===== src/rtl/picorv32_trace_drain.sv =====
// Trace drain engine: freezes the trace buffer, reads the stored entries
// oldest-first from the trace memory and streams them out one per beat.
module picorv32_trace_drain #(
  parameter logic [31:0] TRACE_BASEADDR     = 32'h00100000,
  parameter int unsigned TRACE_ENTRIES      = 1024,
  parameter int unsigned PICO_MEM_ADDR_SIZE = 32,
  parameter int unsigned ASM_MEM_DATA_SIZE  = 128
) (
  input  logic                          clk_i,
  input  logic                          reset_i,
  input  logic                          trace_enable_req_i,
  output logic                          trace_enabled_o,
  input  logic [PICO_MEM_ADDR_SIZE-1:0] trace_ptr_i,
  input  logic [PICO_MEM_ADDR_SIZE-1:0] trace_count_i,
  input  logic                          start_i,
  input  logic                          abort_i,
  output logic                          mem_en_o,
  output logic [PICO_MEM_ADDR_SIZE-1:0] mem_addr_o,
  input  logic [ASM_MEM_DATA_SIZE-1:0]  mem_rdata_i,
  output logic                          out_valid_o,
  input  logic                          out_ready_i,
  output logic                          out_last_o,
  output logic [63:0]                   out_data_o,
  output logic                          busy_o,
  output logic                          done_o
);

  localparam int unsigned IDX_W = (TRACE_ENTRIES > 1) ? $clog2(TRACE_ENTRIES) : 1;
  localparam int unsigned CNT_W = IDX_W + 1;
  localparam int unsigned AW    = PICO_MEM_ADDR_SIZE;
  localparam int unsigned DW    = ASM_MEM_DATA_SIZE;

  typedef enum logic [1:0] {S_IDLE, S_READ, S_CAPT, S_OUT} state_t;

  state_t           state_q, state_d;
  logic [IDX_W-1:0] idx_q, idx_d;
  logic [CNT_W-1:0] rem_q, rem_d;
  logic [DW-1:0]    row_q, row_d;
  logic             busy_d, done_d, mem_en_d, out_valid_d, out_last_d;
  logic [AW-1:0]    mem_addr_d;
  logic [63:0]      out_data_d;
  logic [CNT_W-1:0] snap_n;
  logic [IDX_W-1:0] snap_first, idx_inc;
  logic             unused_bits;

  // Selects one 36-bit entry out of a 128-bit row (even slot low, odd slot at bit 64).
  function automatic logic [63:0] pick_entry(input logic [DW-1:0] row, input logic odd);
    return odd ? {28'b0, row[99:64]} : {28'b0, row[35:0]};
  endfunction

  // Byte address of the row holding entry i (two entries per 16-byte row).
  function automatic logic [AW-1:0] row_addr(input logic [IDX_W-1:0] i);
    return AW'(TRACE_BASEADDR) + (AW'(i >> 1) << 4);
  endfunction

  assign trace_enabled_o = trace_enable_req_i & ~busy_o;
  assign idx_inc         = idx_q + IDX_W'(1);
  assign unused_bits     = ^{trace_ptr_i, mem_rdata_i};

  // Snapshot of entry count (clamped to buffer depth) and oldest entry index.
  always_comb begin
    if (trace_count_i >= AW'(TRACE_ENTRIES)) snap_n = CNT_W'(TRACE_ENTRIES);
    else                                     snap_n = CNT_W'(trace_count_i);
    snap_first = trace_ptr_i[IDX_W-1:0] - snap_n[IDX_W-1:0];
  end

  // Next-state and next-output logic; abort overrides everything while busy.
  always_comb begin
    state_d     = state_q;
    idx_d       = idx_q;
    rem_d       = rem_q;
    row_d       = row_q;
    done_d      = 1'b0;
    mem_en_d    = 1'b0;
    mem_addr_d  = '0;
    out_valid_d = 1'b0;
    out_data_d  = '0;
    out_last_d  = 1'b0;

    case (state_q)
      S_IDLE: begin
        if (start_i) begin
          if (snap_n == '0) begin
            done_d = 1'b1;
          end else begin
            state_d    = S_READ;
            idx_d      = snap_first;
            rem_d      = snap_n;
            mem_en_d   = 1'b1;
            mem_addr_d = row_addr(snap_first);
          end
        end
      end
      S_READ: state_d = S_CAPT;
      S_CAPT: begin
        row_d       = mem_rdata_i;
        state_d     = S_OUT;
        out_valid_d = 1'b1;
        out_data_d  = pick_entry(mem_rdata_i, idx_q[0]);
        out_last_d  = (rem_q == CNT_W'(1));
      end
      S_OUT: begin
        out_valid_d = out_valid_o;
        out_data_d  = out_data_o;
        out_last_d  = out_last_o;
        if (out_ready_i) begin
          rem_d = rem_q - CNT_W'(1);
          idx_d = idx_inc;
          if (rem_q == CNT_W'(1)) begin
            state_d     = S_IDLE;
            done_d      = 1'b1;
            out_valid_d = 1'b0;
            out_data_d  = '0;
            out_last_d  = 1'b0;
          end else if (!idx_q[0]) begin
            out_data_d = pick_entry(row_q, 1'b1);
            out_last_d = (rem_q == CNT_W'(2));
          end else begin
            state_d     = S_READ;
            mem_en_d    = 1'b1;
            mem_addr_d  = row_addr(idx_inc);
            out_valid_d = 1'b0;
            out_data_d  = '0;
            out_last_d  = 1'b0;
          end
        end
      end
      default: state_d = S_IDLE;
    endcase

    if (abort_i && state_q != S_IDLE) begin
      state_d     = S_IDLE;
      done_d      = 1'b0;
      mem_en_d    = 1'b0;
      mem_addr_d  = '0;
      out_valid_d = 1'b0;
      out_data_d  = '0;
      out_last_d  = 1'b0;
    end

    busy_d = (state_d != S_IDLE);
  end

  // State, counters, row buffer and all registered outputs.
  always_ff @(posedge clk_i or posedge reset_i) begin
    if (reset_i) begin
      state_q     <= S_IDLE;
      idx_q       <= '0;
      rem_q       <= '0;
      row_q       <= '0;
      busy_o      <= 1'b0;
      done_o      <= 1'b0;
      mem_en_o    <= 1'b0;
      mem_addr_o  <= '0;
      out_valid_o <= 1'b0;
      out_data_o  <= '0;
      out_last_o  <= 1'b0;
    end else begin
      state_q     <= state_d;
      idx_q       <= idx_d;
      rem_q       <= rem_d;
      row_q       <= row_d;
      busy_o      <= busy_d;
      done_o      <= done_d;
      mem_en_o    <= mem_en_d;
      mem_addr_o  <= mem_addr_d;
      out_valid_o <= out_valid_d;
      out_data_o  <= out_data_d;
      out_last_o  <= out_last_d;
    end
  end

endmodule


===== config.mk =====
export PLATFORM = ihp-sg13g2
export DESIGN_NAME = picorv32_trace_drain
export DESIGN_NICKNAME = d
export VERILOG_FILES = /design/src/rtl/picorv32_trace_drain.sv
export SDC_FILE = /design/constraint.sdc
export NUM_CORES = 1
export LEC_CHECK = 0
export BUFFER_PORTS_ARGS = -buffer_cell sg13g2_buf_4
export CORE_ASPECT_RATIO = 1.2
export CORE_UTILIZATION = 45
export DETAILED_ROUTE_END_ITERATION = 12
export PLACE_DENSITY_LB_ADDON = 0.05
export SETUP_SLACK_MARGIN = 0.05
export SLEW_MARGIN = 10
export SYNTH_ARGS = -nofsm -noshare
export SYNTH_HDL_FRONTEND = slang
export SYNTH_SLANG_ARGS = --single-unit

===== constraint.sdc =====
create_clock -name clk_i -period 2.3 [get_ports clk_i]
set_input_delay 0.23 -clock clk_i [delete_from_list [all_inputs] [get_ports clk_i]]
set_output_delay 0.23 -clock clk_i [all_outputs]
set_load 0.05 [all_outputs]

===== ihp-sg13g2_excerpts/config.mk =====
# Some lines of ihp-sg13g2/config.mk
# A value set with ?= is a default, which the design's own settings replace.
export DONT_USE_CELLS += \
sg13g2_lgcp_1 \
sg13g2_sighold \
sg13g2_slgcp_1 \
sg13g2_dfrbp_2
export CORE_MARGIN ?= 17.5
export PLACE_DENSITY ?= 0.65
export MIN_ROUTING_LAYER    ?= Metal2
export MAX_ROUTING_LAYER    ?= Metal5

===== ihp-sg13g2_excerpts/tech.lef =====
# Some lines of ihp-sg13g2/lef/sg13g2_tech.lef
LAYER Metal1
  TYPE ROUTING ;
  DIRECTION HORIZONTAL ;
  PITCH 0.42 ;
  WIDTH 0.16 ;
END Metal1
LAYER Metal2
  TYPE ROUTING ;
  DIRECTION VERTICAL ;
  PITCH 0.48 ;
  WIDTH 0.20 ;
END Metal2
LAYER Metal3
  TYPE ROUTING ;
  DIRECTION HORIZONTAL ;
  PITCH 0.42 ;
  WIDTH 0.20 ;
END Metal3
LAYER Metal4
  TYPE ROUTING ;
  DIRECTION VERTICAL ;
  PITCH 0.48 ;
  WIDTH 0.20 ;
END Metal4
LAYER Metal5
  TYPE ROUTING ;
  DIRECTION HORIZONTAL ;
  PITCH 0.42 ;
  WIDTH 0.20 ;
END Metal5
# Some lines of ihp-sg13g2/lef/sg13g2_stdcell.lef
SITE CoreSite
  CLASS CORE ;
  SIZE 0.48 BY 3.78 ;
END CoreSite

===== ihp-sg13g2_excerpts/setRC.tcl =====
# Some lines of ihp-sg13g2/setRC.tcl
# Resistance in kohm and capacitance in pF, per um of wire. Final timing uses extracted values instead.
set_layer_rc -layer Metal2 -resistance 2.53519E-03 -capacitance 1.69121E-04
set_layer_rc -layer Metal3 -resistance 1.54329E-03 -capacitance 1.82832E-04
set_layer_rc -layer Metal4 -resistance 6.31424E-04 -capacitance 1.66454E-04
set_layer_rc -layer Metal5 -resistance 6.84051E-04 -capacitance 8.57431E-05
set_wire_rc -signal -resistance 2.07259E-03 -capacitance 1.73072E-04
set_wire_rc -clock -resistance 2.48603E-03 -capacitance 1.44812E-04

===== ihp-sg13g2_excerpts/cells.lib =====
/* Excerpt of the cell library that the flow read, with its values unchanged. Cells: for some kinds
   of gate, the type with the most total area after synthesis of the first run. Some cells of the
   worst setup path after synthesis of the first run are included. Delay tables are given for some
   arcs of that path, cut to the rows and columns near its slews and loads. Of an arc's conditions,
   only those that set its delay on the path are kept. Further tables are examples, with their first
   few index points only. Other cells, attributes and tables are omitted. */
/* ihp-sg13g2/lib/sg13g2_stdcell_typ_1p20V_25C.lib */
library (sg13g2_stdcell_typ_1p20V_25C) {
  delay_model : table_lookup;
  capacitive_load_unit (1,pf);
  leakage_power_unit : "1pW";
  time_unit : "1ns";
  voltage_unit : "1V";
  nom_temperature : 25;
  nom_voltage : 1.2;
  operating_conditions (sg13g2_stdcell_typ_1p20V_25C) {
    process : 1;
    temperature : 25;
    voltage : 1.2;
  }
  lu_table_template (TIMING_DELAY_7x7ds1) {
    variable_1 : input_net_transition;
    variable_2 : total_output_net_capacitance;
  }
  power_lut_template (passive_POWER_7x1ds1) {
    variable_1 : input_transition_time;
  }
  cell (sg13g2_and2_1) {
    area : 9.072;
    pin (X) {
      direction : "output";
      function : "(A*B)";
      timing () {
        related_pin : "B";
        timing_sense : positive_unate;
        timing_type : combinational;
        cell_rise (TIMING_DELAY_7x7ds1) {
          index_1 ("0.0186, 0.0966");
          index_2 ("0.001, 0.0234");
          values ( \
            "0.0708644, 0.139707", \
            "0.101782, 0.171414" \
          );
        }
      }
    }
    pin (A) {
      direction : "input";
      capacitance : 0.00254256;
    }
    pin (B) {
      direction : "input";
      capacitance : 0.00253612;
    }
  }
  cell (sg13g2_buf_8) {
    area : 23.5872;
    pin (X) {
      direction : "output";
      function : "A";
      timing () {
        related_pin : "A";
        timing_sense : positive_unate;
        timing_type : combinational;
        cell_rise (TIMING_DELAY_7x7ds1) {
          index_1 ("0.0186, 0.0966");
          index_2 ("0.001, 0.1872");
          values ( \
            "0.0558704, 0.128711", \
            "0.0936785, 0.167695" \
          );
        }
      }
    }
    pin (A) {
      direction : "input";
      capacitance : 0.00856578;
    }
  }
  cell (sg13g2_dfrbpq_1) {
    area : 48.9888;
    cell_leakage_power : 510.516;
    pin (Q) {
      direction : "output";
      function : "IQ";
    }
    pin (CLK) {
      direction : "input";
      capacitance : 0.00276968;
      internal_power () {
        rise_power (passive_POWER_7x1ds1) {
          index_1 ("0.0186, 0.0966, 0.174");
          values ( \
            "0.0110468, 0.0106605, 0.0106869" \
          );
        }
      }
    }
    pin (D) {
      direction : "input";
      capacitance : 0.00141962;
    }
    pin (RESET_B) {
      direction : "input";
      capacitance : 0.00508666;
    }
    ff (IQ,IQN) {
      clear : "RESET_B'";
      clocked_on : "CLK";
      next_state : "D";
    }
  }
  cell (sg13g2_mux2_1) {
    area : 18.144;
    cell_leakage_power : 246.339;
    pin (X) {
      direction : "output";
      function : "(!S*A0)+(S*A1)";
    }
    pin (A0) {
      direction : "input";
      capacitance : 0.00278055;
    }
    pin (A1) {
      direction : "input";
      capacitance : 0.00288461;
    }
    pin (S) {
      direction : "input";
      capacitance : 0.00505031;
    }
  }
  cell (sg13g2_nor4_1) {
    area : 10.8864;
    pin (Y) {
      direction : "output";
      function : "!(A+B+C+D)";
      timing () {
        related_pin : "A";
        timing_sense : negative_unate;
        timing_type : combinational;
        cell_rise (TIMING_DELAY_7x7ds1) {
          index_1 ("0.0186, 0.0966");
          index_2 ("0.001, 0.0234");
          values ( \
            "0.11587, 0.382602", \
            "0.141161, 0.408673" \
          );
        }
      }
    }
    pin (A) {
      direction : "input";
      capacitance : 0.00298675;
    }
    pin (B) {
      direction : "input";
      capacitance : 0.003003;
    }
    pin (C) {
      direction : "input";
      capacitance : 0.00297233;
    }
    pin (D) {
      direction : "input";
      capacitance : 0.00283259;
    }
  }
  cell (sg13g2_o21ai_1) {
    area : 9.072;
    cell_leakage_power : 126.64;
    pin (Y) {
      direction : "output";
      function : "!((A1+A2)*B1)";
      timing () {
        related_pin : "B1";
        timing_sense : negative_unate;
        timing_type : combinational;
        when : "(!A1 * A2)";
        cell_rise (TIMING_DELAY_7x7ds1) {
          index_1 ("0.0186, 0.0966");
          index_2 ("0.001, 0.0234, 0.039");
          values ( \
            "0.0262113, 0.103863, 0.156151", \
            "0.049992, 0.147256, 0.200681" \
          );
        }
      }
    }
    pin (A1) {
      direction : "input";
      capacitance : 0.00337155;
    }
    pin (A2) {
      direction : "input";
      capacitance : 0.0033406;
    }
    pin (B1) {
      direction : "input";
      capacitance : 0.00320963;
    }
  }
}

# [Word level (Yosys, flattened, before mapping)]
# Cells that the tools add are included.
# W data, S select, Z words.
[totals] regBits=224 in_bits=198 output_inout_bits=102 elab_cells=89
[classes] n_addsub=5 order_cmp=1 eq_ne=10 muxes=52 n_bitwise=2 n_reduce_logical=8
[ops] operator="$mux W64" n=2
[ops] operator="$pmux W64 S2" n=1
[ops] operator="$mux W22" n=5
[ops] operator="$mux W36" n=3
[ops] operator="$add A21 B13 Y22 const A" n=2
[ops] operator="$mux W11" n=4
[ops] operator="$pmux W22 S2" n=1
[ops] operator="$ge A32 B11 Y1 const B" n=1
[ops] operator="$mux W32" n=1
[ops] operator="$mux W10" n=3
[ops] operator="$pmux W11 S2" n=1
[ops] operator="$pmux W10 S2" n=1
[ops] operator="$mux W1" n=19
[ops] operator="$mux W2" n=6
[ops] operator="$eq A11 B1 Y1 const B" n=1
[ops] operator="$eq A11 B2 Y1 const B" n=1
[ops] operator="$logic_not A11 Y1" n=1
[ops] operator="$sub A11 B1 Y11 const B" n=1
[ops] operator="$add A10 B1 Y10 const B" n=1
[ops] operator="$sub A10 B10 Y10" n=1
[ops] operator="$pmux W1 S2" n=4
[ops] operator="$pmux W2 S4" n=1
[ops] operator="$ne A2 B2 Y1 const B" n=3
[ops] operator="$reduce_bool A2 Y1" n=3
[ops] operator="other kinds (10)" n=11

# [Depth between registers and ports, before layout]
# Gate-level depths: netlist of the first run.
[depth] depth_word=8 mapped_depth=13 mapped_depth_nobuf=9

# [Worst setup path after synthesis of the first run]
# OpenSTA, ideal clock, no wires.
[synth_timing] path_kind="input to register" start="in trace_count_i[27]" end="reg rem_q[1]" t_arrival_ns=1.495 t_required_ns=2.172 slack_ns=0.677 cell_stages=13 cell_sequence="nor4_1 > and4_1 > buf_2 > and2_1 > buf_4 > nand4_1 > nand2b_2 > buf_8 > and2_1 > buf_8 > buf_4 > o21ai_1 > o21ai_1"
[synth_via] elab_chain_cells=5 elab_cells_between_ends=8 classes_between="order compare: 1; eq/ne: 1; mux: 4; reduce/logical: 2"
[synth_rtl] item="start, declared" line_no="14" rtl="input logic [PICO_MEM_ADDR_SIZE-1:0] trace_count_i,"
[synth_rtl] item="$ge A32 B11 Y1 (*)" line_no="62" rtl="if (trace_count_i >= AW'(TRACE_ENTRIES)) snap_n = CNT_W'(TRACE_ENTRIES);"
[synth_rtl] item="$mux W11 (*)" line_no="62"
[synth_rtl] item="$logic_not A11 Y1 / $mux W11 (equally long branches)" line_no="83" rtl="if (snap_n == '0) begin"
[synth_rtl] item="$ne A2 B2 Y1 (no line) / $mux W11 (equally long branches)"
[synth_rtl] item="$reduce_and A4 Y1 (no line) / $pmux W11 S2 (equally long branches)"
[synth_rtl] item="end signal, assigned" line_no="161" rtl="rem_q <= rem_d;"
[synth_rtl] item="end, declared" line_no="37" rtl="logic [CNT_W-1:0] rem_q, rem_d;"
# Mark *: on every way between the ends. The rest lies on a longest branch, timed or not. The select of a mux whose other input is x is not followed.
# A chain may end at the register's enable or synchronous reset.

# [Final worst setup path of the first run]
[layout_timing] start="reg state_q[0]" end="reg out_data_o[23]"
[layout_via] elab_chain_cells=3 elab_cells_between_ends=7 classes_between="eq/ne: 3; mux: 2; reduce/logical: 2"
[layout_rtl] item="start, declared" line_no="35" rtl="state_t state_q, state_d;"
[layout_rtl] item="start signal, assigned" line_no="159" rtl="state_q <= state_d;"
[layout_rtl] item="$eq A2 B2 Y1 / $reduce_bool A2 Y1 (equally long branches)" line_no="80, 131"
[layout_rtl] item="$pmux W64 S2 / $logic_and A1 B1 Y1 (equally long branches)" line_no="80, 131"
[layout_rtl] item="$mux W64 / $ne A3 B3 Y1 (equally long branches)"
[layout_rtl] item="end signal, assigned" line_no="168" rtl="out_data_o <= out_data_d;"
[layout_rtl] item="end, declared" line_no="23" rtl="output logic [63:0] out_data_o,"
# Parallel ways exist; a longest one is shown, timed or not.

# [Use of the excerpt's cells after synthesis of the first run]
[synth_cells_by_type] lib_cell="dfrbpq_1" n=109 area_um2=5339.8
[synth_cells_by_type] lib_cell="mux2_1" n=72 area_um2=1306.4
[synth_cells_by_type] lib_cell="o21ai_1" n=82 area_um2=743.9
[synth_cells_by_type] lib_cell="nor4_1" n=9 area_um2=98.0
[synth_cells_by_type] lib_cell="buf_8" n=3 area_um2=70.8
[synth_cells_by_type] lib_cell="and2_1" n=7 area_um2=63.5
[synth_cells_by_type] lib_cell="other types (28)" n=394 area_um2=3525.2
[synth_cells_by_type] lib_cell="total" n=676 area_um2=11147.5

# [Worst setup path after synthesis of the first run, arc by arc]
# OpenSTA, ideal clock, no wires.
[synth_launch] path_kind="input to register" input_arrival_ns=0.2300
[synth_path_arcs] lib_cell="nor4_1" arc="A to Y" edge_in_out="fall to rise" input_transition_ns=0.0000 fanout=1 output_load_pF=0.0026 arc_delay_ns=0.1283
[synth_path_arcs] lib_cell="and4_1" arc="D to X" edge_in_out="rise to rise" input_transition_ns=0.1057 fanout=1 output_load_pF=0.0027 arc_delay_ns=0.1762
[synth_path_arcs] lib_cell="buf_2" arc="A to X" edge_in_out="rise to rise" input_transition_ns=0.0385 fanout=5 output_load_pF=0.0150 arc_delay_ns=0.0872
[synth_path_arcs] lib_cell="and2_1" arc="B to X" edge_in_out="rise to rise" input_transition_ns=0.0429 fanout=1 output_load_pF=0.0039 arc_delay_ns=0.0893
[synth_path_arcs] lib_cell="buf_4" arc="A to X" edge_in_out="rise to rise" input_transition_ns=0.0334 fanout=10 output_load_pF=0.0303 arc_delay_ns=0.1028
[synth_path_arcs] lib_cell="nand4_1" arc="A to Y" edge_in_out="rise to fall" input_transition_ns=0.0474 fanout=3 output_load_pF=0.0110 arc_delay_ns=0.1482
[synth_path_arcs] lib_cell="nand2b_2" arc="B to Y" edge_in_out="fall to rise" input_transition_ns=0.1601 fanout=1 output_load_pF=0.0087 arc_delay_ns=0.0647
[synth_path_arcs] lib_cell="buf_8" arc="A to X" edge_in_out="rise to rise" input_transition_ns=0.0528 fanout=10 output_load_pF=0.0350 arc_delay_ns=0.0859
[synth_path_arcs] lib_cell="and2_1" arc="A to X" edge_in_out="rise to rise" input_transition_ns=0.0323 fanout=1 output_load_pF=0.0087 arc_delay_ns=0.0957
[synth_path_arcs] lib_cell="buf_8" arc="A to X" edge_in_out="rise to rise" input_transition_ns=0.0498 fanout=9 output_load_pF=0.0273 arc_delay_ns=0.0814
[synth_path_arcs] lib_cell="buf_4" arc="A to X" edge_in_out="rise to rise" input_transition_ns=0.0285 fanout=10 output_load_pF=0.0343 arc_delay_ns=0.1034
[synth_path_arcs] lib_cell="o21ai_1" arc="A1 to Y" edge_in_out="rise to fall" input_transition_ns=0.0510 fanout=1 output_load_pF=0.0031 arc_delay_ns=0.0668
[synth_path_arcs] lib_cell="o21ai_1" arc="B1 to Y" edge_in_out="fall to rise" input_transition_ns=0.0419 fanout=1 output_load_pF=0.0014 arc_delay_ns=0.0348
[synth_capture] t_arrival_ns=1.4946 t_required_ns=2.1717 slack_ns=0.6771

==> results of run 1 <==
[per-layer routing]
| layer | up-vias | wire length (um) | global-route usage |
|---|---|---|---|
| Metal3 | 94 | 12000 | 0.148 |
| Metal2 | 2524 | 13600 | 0.227 |
| Metal5 | - | 0 | 0 |
| Metal4 | 0 | 360 | 0 |
| Metal1 | 2792 | - | - |
[sequential cells by signal (all words and copies together), names as in the netlist]
| name | flops |
|---|---|
| out_data_o | 36 |
| row_q | 36 |
| rem_q | 11 |
| idx_q | 10 |
| mem_addr_o | 10 |
| state_q | 2 |
| busy_o | 1 |
| done_o | 1 |
| out_last_o | 1 |
| out_valid_o | 1 |
[per-stage QoR]
step	worst slack (ns)	std cells	instance area, um^2	hold WS (ns)	util
2_1_floorplan	0.677	725	11500	0.270	-
5_1_grt	0.383	891	14500	0.0897	0.595
3_5_place_dp	0.365	871	13700	0.279	0.564
6_report	0.559	891	14500	0.0982	0.595
3_3_place_gp	0.388	871	13700	0.275	0.564
4_1_cts	0.573	891	14500	0.0821	0.595
[kinds of logic (layout without fill, tap and decap cells)]
group	Yosys count	after routing	share of synthesized area
compound gates	171	171	0.152
xor+xnor	24	24	0.0313
buf+inv	115	281	0.0796
flops	109	109	0.479
mux	72	72	0.117
other cells	1	50	0.000651
simple gates	184	184	0.140
[final cells by class]
type	count	area [um^2]	share of cell area
clock buffers	17	749	0.0517
clock inverters	3	16.3	0.00113
inverters	19	105	0.00726
multi-input cells	451	4920	0.339
flip-flops and latches	109	5340	0.369
tie cells	50	363	0.0250
repair buffers	242	3000	0.207
[worst max path at each step]
stage / from / end / slack [ns] / depth (start not counted)
6_report: state_q[0] / out_data_o[23] / 0.56 / 6
5_1_grt: state_q[0] / out_data_o[23] / 0.38 / 6
4_1_cts: state_q[0] / out_data_o[23] / 0.57 / 6
3_5_place_dp: trace_count_i[27] / rem_q[5] / 0.36 / 11
3_3_place_gp: trace_count_i[11] / rem_q[4] / 0.39 / 11
2_1_floorplan: trace_count_i[27] / rem_q[1] / 0.68 / 13
[layout by cell type (no fill, tap or decap), types with 2 or more instances in the layout]
master | netlist | final
xnor2_1 | 21 | 21
dfrbpq_1 | 109 | 109
nor3_1 | 7 | 7
a22oi_1 | 52 | 52
nand2b_1 | 9 | 9
a21oi_1 | 26 | 26
nand3b_1 | 4 | 4
buf_16 | 0 | 16
nand4_1 | 4 | 4
mux2_1 | 72 | 72
a221oi_1 | 8 | 8
nand3_1 | 17 | 17
a21o_1 | 3 | 3
nand2_1 | 66 | 66
xor2_1 | 3 | 3
buf_1 | 84 | 70
inv_1 | 19 | 21
and2_1 | 7 | 7
buf_4 | 4 | 171
tielo | 1 | 50
or2_1 | 5 | 5
nor2_1 | 35 | 35
nor4_1 | 9 | 9
nor2_2 | 2 | 2
o21ai_1 | 82 | 82
nor2b_1 | 12 | 12
[power by group through the flow]
| stage | combinational (W) | clock (W) | sequential [W] |
|---|---|---|---|
| 2_1_floorplan | 0.00121 | 0 | 0.00388 |
| 3_5_place_dp | 0.00201 | 0 | 0.00368 |
| 3_3_place_gp | 0.00199 | 0 | 0.00366 |
| 4_1_cts | 0.00202 | 0.00160 | 0.00366 |
| 5_1_grt | 0.00218 | 0.00166 | 0.00370 |
| 6_report | 0.00202 | 0.00157 | 0.00366 |
==> reports/qor.txt, run 1 <==
Crit path top cell by count -> buf_1
Tot Pwr -> 0.00726 W
CP Max Fanout -> 7
Hold Crit Endpoint -> out_valid_o
Global-route wire length before repair -> 38.7 mm
Worst R2R End -> out_data_o[23]
Reg clk slew, reported paths -> 0.03 ns
Sw Ratio -> 0.260
DR pass1 iterations -> 4
Worst hold path class -> in2reg
Hold depth -> 2
Setup_tns -> 0 ns
Synth top area cells -> dfrbpq_1 (48%), mux2_1 (12%), o21ai_1 (6.7%), buf_1 (5.5%), a22oi_1 (5.1%)
CTS tree -> done
R2R depth -> 6
Yosys top cell by area -> dfrbpq_1
Status -> complete, but fails checks
Primary FF master, synth -> dfrbpq_1
Final HPWL DP -> 21.4 mm
CP Cell Sequence -> nand2_1, nor3_1, or2_1, buf_1, buf_1, o21ai_1
Most used standard cell by instance count after synthesis -> dfrbpq_1
Crit Path Class -> reg2reg
Via Count -> 5410
Clock Latency Late Sink -> 0.30 ns
Die Y -> 207 um
Register-to-register setup slack -> 0.56 ns
1st-iter DRT viols -> 172
Endpoints failing hold -> 0
Die Footprint -> 37100 um^2
Max-slew violation count -> 0
Failing checks -> fanout limit
Residual DRC count -> 0
GRT Overall Usage -> 0.0919
Slowest cell on crit path -> nor3_1
IO buf count -> 171
Skew final -> 0.00502 ns
CTS root buffer -> buf_8
Number of global-route vias before repair -> 5579
Internal power -> 0.00537 W
Flops & latches, synth -> 109
Psw -> 0.00189 W
Unrepaired setup endpoints after global routing -> no
CP endpoint kind -> flop
Gate power share -> 0.279
CP startpoint kind -> flop
Count of clock tree sinks -> 109
Starting Density -> 0.458
Initial antenna violation count -> 0
Period utilization -> 0.757
Area Overhead vs Synth -> 29.9%
CORE AREA -> 24300 um^2
Cts hold-fix bufs -> 0
Postcts setup bufs -> 0
Well-Tap Cells -> 0
Seq pwr share -> 0.504
Final ANT Viol Nets -> 0
Max-cap violations -> 0
Crit path buffers/inverters -> 2
Max-fanout violation count -> 1
Mapped Cells -> 676
FP Rows -> 45
Post-synth top area share -> 0.479
Tightest Pin Transition -> 0.476 ns
Setup violations, final -> 0
Fmax -> 575 MHz
Synth cell count leaders -> dfrbpq_1 (109), buf_1 (84), o21ai_1 (82)
Fin nets -> 1088
Total CTS buffers -> 17
Largest net degree at the start of global routing -> 17
Clock power frac -> 0.217
Arrival @ worst endpoint -> 1.91 ns
Vias/cell -> 6.07
Number of gates resized after cts -> 0
Sequential area share after synthesis -> 0.479
DRT Wirelength -> 25.9 mm
Clock buffer depth -> 2
GPL Wtd Cong -> 0.691
Grt total ovfl -> 0
Synth warn -> 1
Syn Area/Cell -> 16.5 um^2
Number of diodes -> 0
H-Tree Depth -> 4
Headroom to the max-slew limit -> 0.810
Fillers -> 1271
Routed len/inst -> 29.0 um
Min Tclk post-route -> 1.74 ns
Die width -> 179 um
RR Startpoint -> state_q[0]
Max IR drop VDD -> 6360 uV
CP delay by family, top -> simple AND/OR/NAND/NOR gates
Critical path's largest stage delay -> 0.43 ns
Hold_sp -> abort_i
Synthesized cell area -> 11100 um^2
Cell variety after synth -> 34
Share of layout cells above drive strength 1 -> 0.219
Pleak -> 724 nW
I/O Pins -> 300
Pwr/cell area -> 501 nW/um^2
CP required -> 2.47 ns
(Power assumes the default switching activity.)
==> run 2, diff against run 1 <==
- clock period: 2.3 -> 1.6 ns (I/O delays scaled with it)
==> run 2 against run 1 <==
Net effect:
- the flow still finishes with violations (fanout limit)
- total power grew 45%
- routed wire length increased by 0.97%
- global-route usage is 0.12 points higher
- final area is 2.6% higher
- combinational power up 47%
- critical path type unchanged
- critical endpoint is now out_data_o[13]
- highest routed layer unchanged
==> reports/qor.txt, run 2 (synthesis gave the netlist of run 1 again) <==
Total CTS buffers -> 17
Worst hold path class -> in2reg
Global-route wire length before repair -> 39.4 mm
Final ANT Viol Nets -> 0
Grt total ovfl -> 0
Placed Area -> 14100 um^2
Count of clock tree sinks -> 109
Share of layout cells above drive strength 1 -> 0.231
Setup violations, final -> 0
Crit Path Class -> reg2reg
Vias/cell -> 5.86
CP endpoint kind -> flop
CP Max Fanout -> 8
Endpoints failing hold -> 0
CP required -> 1.76 ns
Max IR drop VDD -> 7050 uV
IO buf count -> 171
Commonest non-fill, non-tap cell in the layout -> buf_4
Tightest Pin Transition -> 0.319 ns
Setup ws final -> 0.148 ns
Die width -> 179 um
RR Startpoint -> rem_q[4]
Final HPWL DP -> 21.8 mm
CP startpoint kind -> flop
Skew final -> 0.0120 ns
Pwr/cell area -> 705 nW/um^2
Clock Latency Late Sink -> 0.30 ns
Routed len/inst -> 28.1 um
Regs by FF count -> out_data_o x36, row_q x36, rem_q x11
Fmax -> 689 MHz
Most frequent cells in the layout -> buf_4 (173), dfrbpq_1 (109), buf_1 (91), o21ai_1 (82), mux2_1 (72)
Pre-CTS WS -> -0.0625 ns
Crit path from -> rem_q[4]
CTS root buffer -> buf_8
Initial antenna violation count -> 0
Cts hold-fix bufs -> 0
Die Footprint -> 37100 um^2
Area Overhead vs Synth -> 33.4%
Arrival @ worst endpoint -> 1.62 ns
DR pass1 iterations -> 4
Max-cap violations -> 0
Finished Layout Cells -> 931
Die Y -> 207 um
1st-iter DRT viols -> 245
Number of global-route vias before repair -> 5797
Clock buffer depth -> 2
Unrepaired setup endpoints after global routing -> no
FP Rows -> 45
Status -> complete, but fails checks
CORE AREA -> 24300 um^2
Reg clk slew, reported paths -> 0.03 ns
H-Tree Depth -> 4
CTS tree -> done
Failing checks -> fanout limit
Placed Cells -> 910
Number of diodes -> 0
Period utilization -> 0.907
Tot Pwr -> 0.0105 W
GRT Overall Usage -> 0.0931
Hold_sp -> abort_i
Headroom to the max-slew limit -> 0.873
I/O Pins -> 300
Finished layout cell area -> 14900 um^2
Starting Density -> 0.458
Residual DRC count -> 0
Pleak -> 704 nW
Well-Tap Cells -> 0
Setup_tns -> 0 ns
Min Tclk post-route -> 1.45 ns
DRT Wirelength -> 26.1 mm
Max-slew violation count -> 0
GPL Wtd Cong -> 0.698
Max-fanout violation count -> 1
Largest net degree at the start of global routing -> 17
Fin nets -> 1128
Via Count -> 5460
-- run 2: path summary, 6_finish.rpt --
kind | to | slack [ns] | cells past startpoint
worst max-delay path | out_data_o[13] | 0.15 | 8
worst min register to register | out_data_o[3] | 0.28 | 2
worst max register to register | out_data_o[13] | 0.15 | 8
min in group asynchronous | rem_q[4] | 0.14 | 2
max in group asynchronous | row_q[68] | 1.00 | 4
worst min-delay path | out_valid_o | 0.02 | 2
-- run 2: worst max-delay path, stage by stage (launching register included) --
cell and delay, ns:
dfrbpq_1 0.21, nor4_1 0.23, nand3_1 0.17, or2_1 0.16, and2_1 0.11, buf_8 0.10
buf_1 0.15, a22oi_1 0.12, o21ai_1 0.08
-- run 2: where the power goes --
group          switching, W  internal, W  total [W]
Sequential         0.000349      0.00491    0.00526
Clock              0.000766      0.00150    0.00227
Combinational       0.00159      0.00137    0.00296
Total               0.00271      0.00778     0.0105
-- run 2: metal layers --
layer / wire (um) / vias up / GRT usage
Metal5: 0 / - / 0
Metal4: 312 / 0 / 0
Metal3: 12000 / 73 / 0.148
Metal2: 13900 / 2514 / 0.233
Metal1: - / 2873 / -
-- run 2: final cells by class --
class | instances | area [um^2]
clock buffers | 17 | 749
flip-flops and latches | 109 | 5340
multi-input cells | 451 | 4920
tie cells | 50 | 363
inverters | 19 | 105
fillers | 1266 | 9460
clock inverters | 3 | 16.3
repair buffers | 282 | 3380
-- run 2: metrics by stage --
stage	hold WS (ns)	utilization
5_1_grt	0.000517	0.611
3_3_place_gp	0.275	0.579
3_5_place_dp	0.278	0.579
4_1_cts	0.00155	0.611
6_report	0.0247	0.611
2_1_floorplan	0.270	-
-- run 2: what timing repair did --
| item | CTS | global route |
|---|---|---|
| endpoints found under the setup margin | 0 | 24 |
| setup buffers | 0 | 1 |
| resized for setup | 0 | 2 |
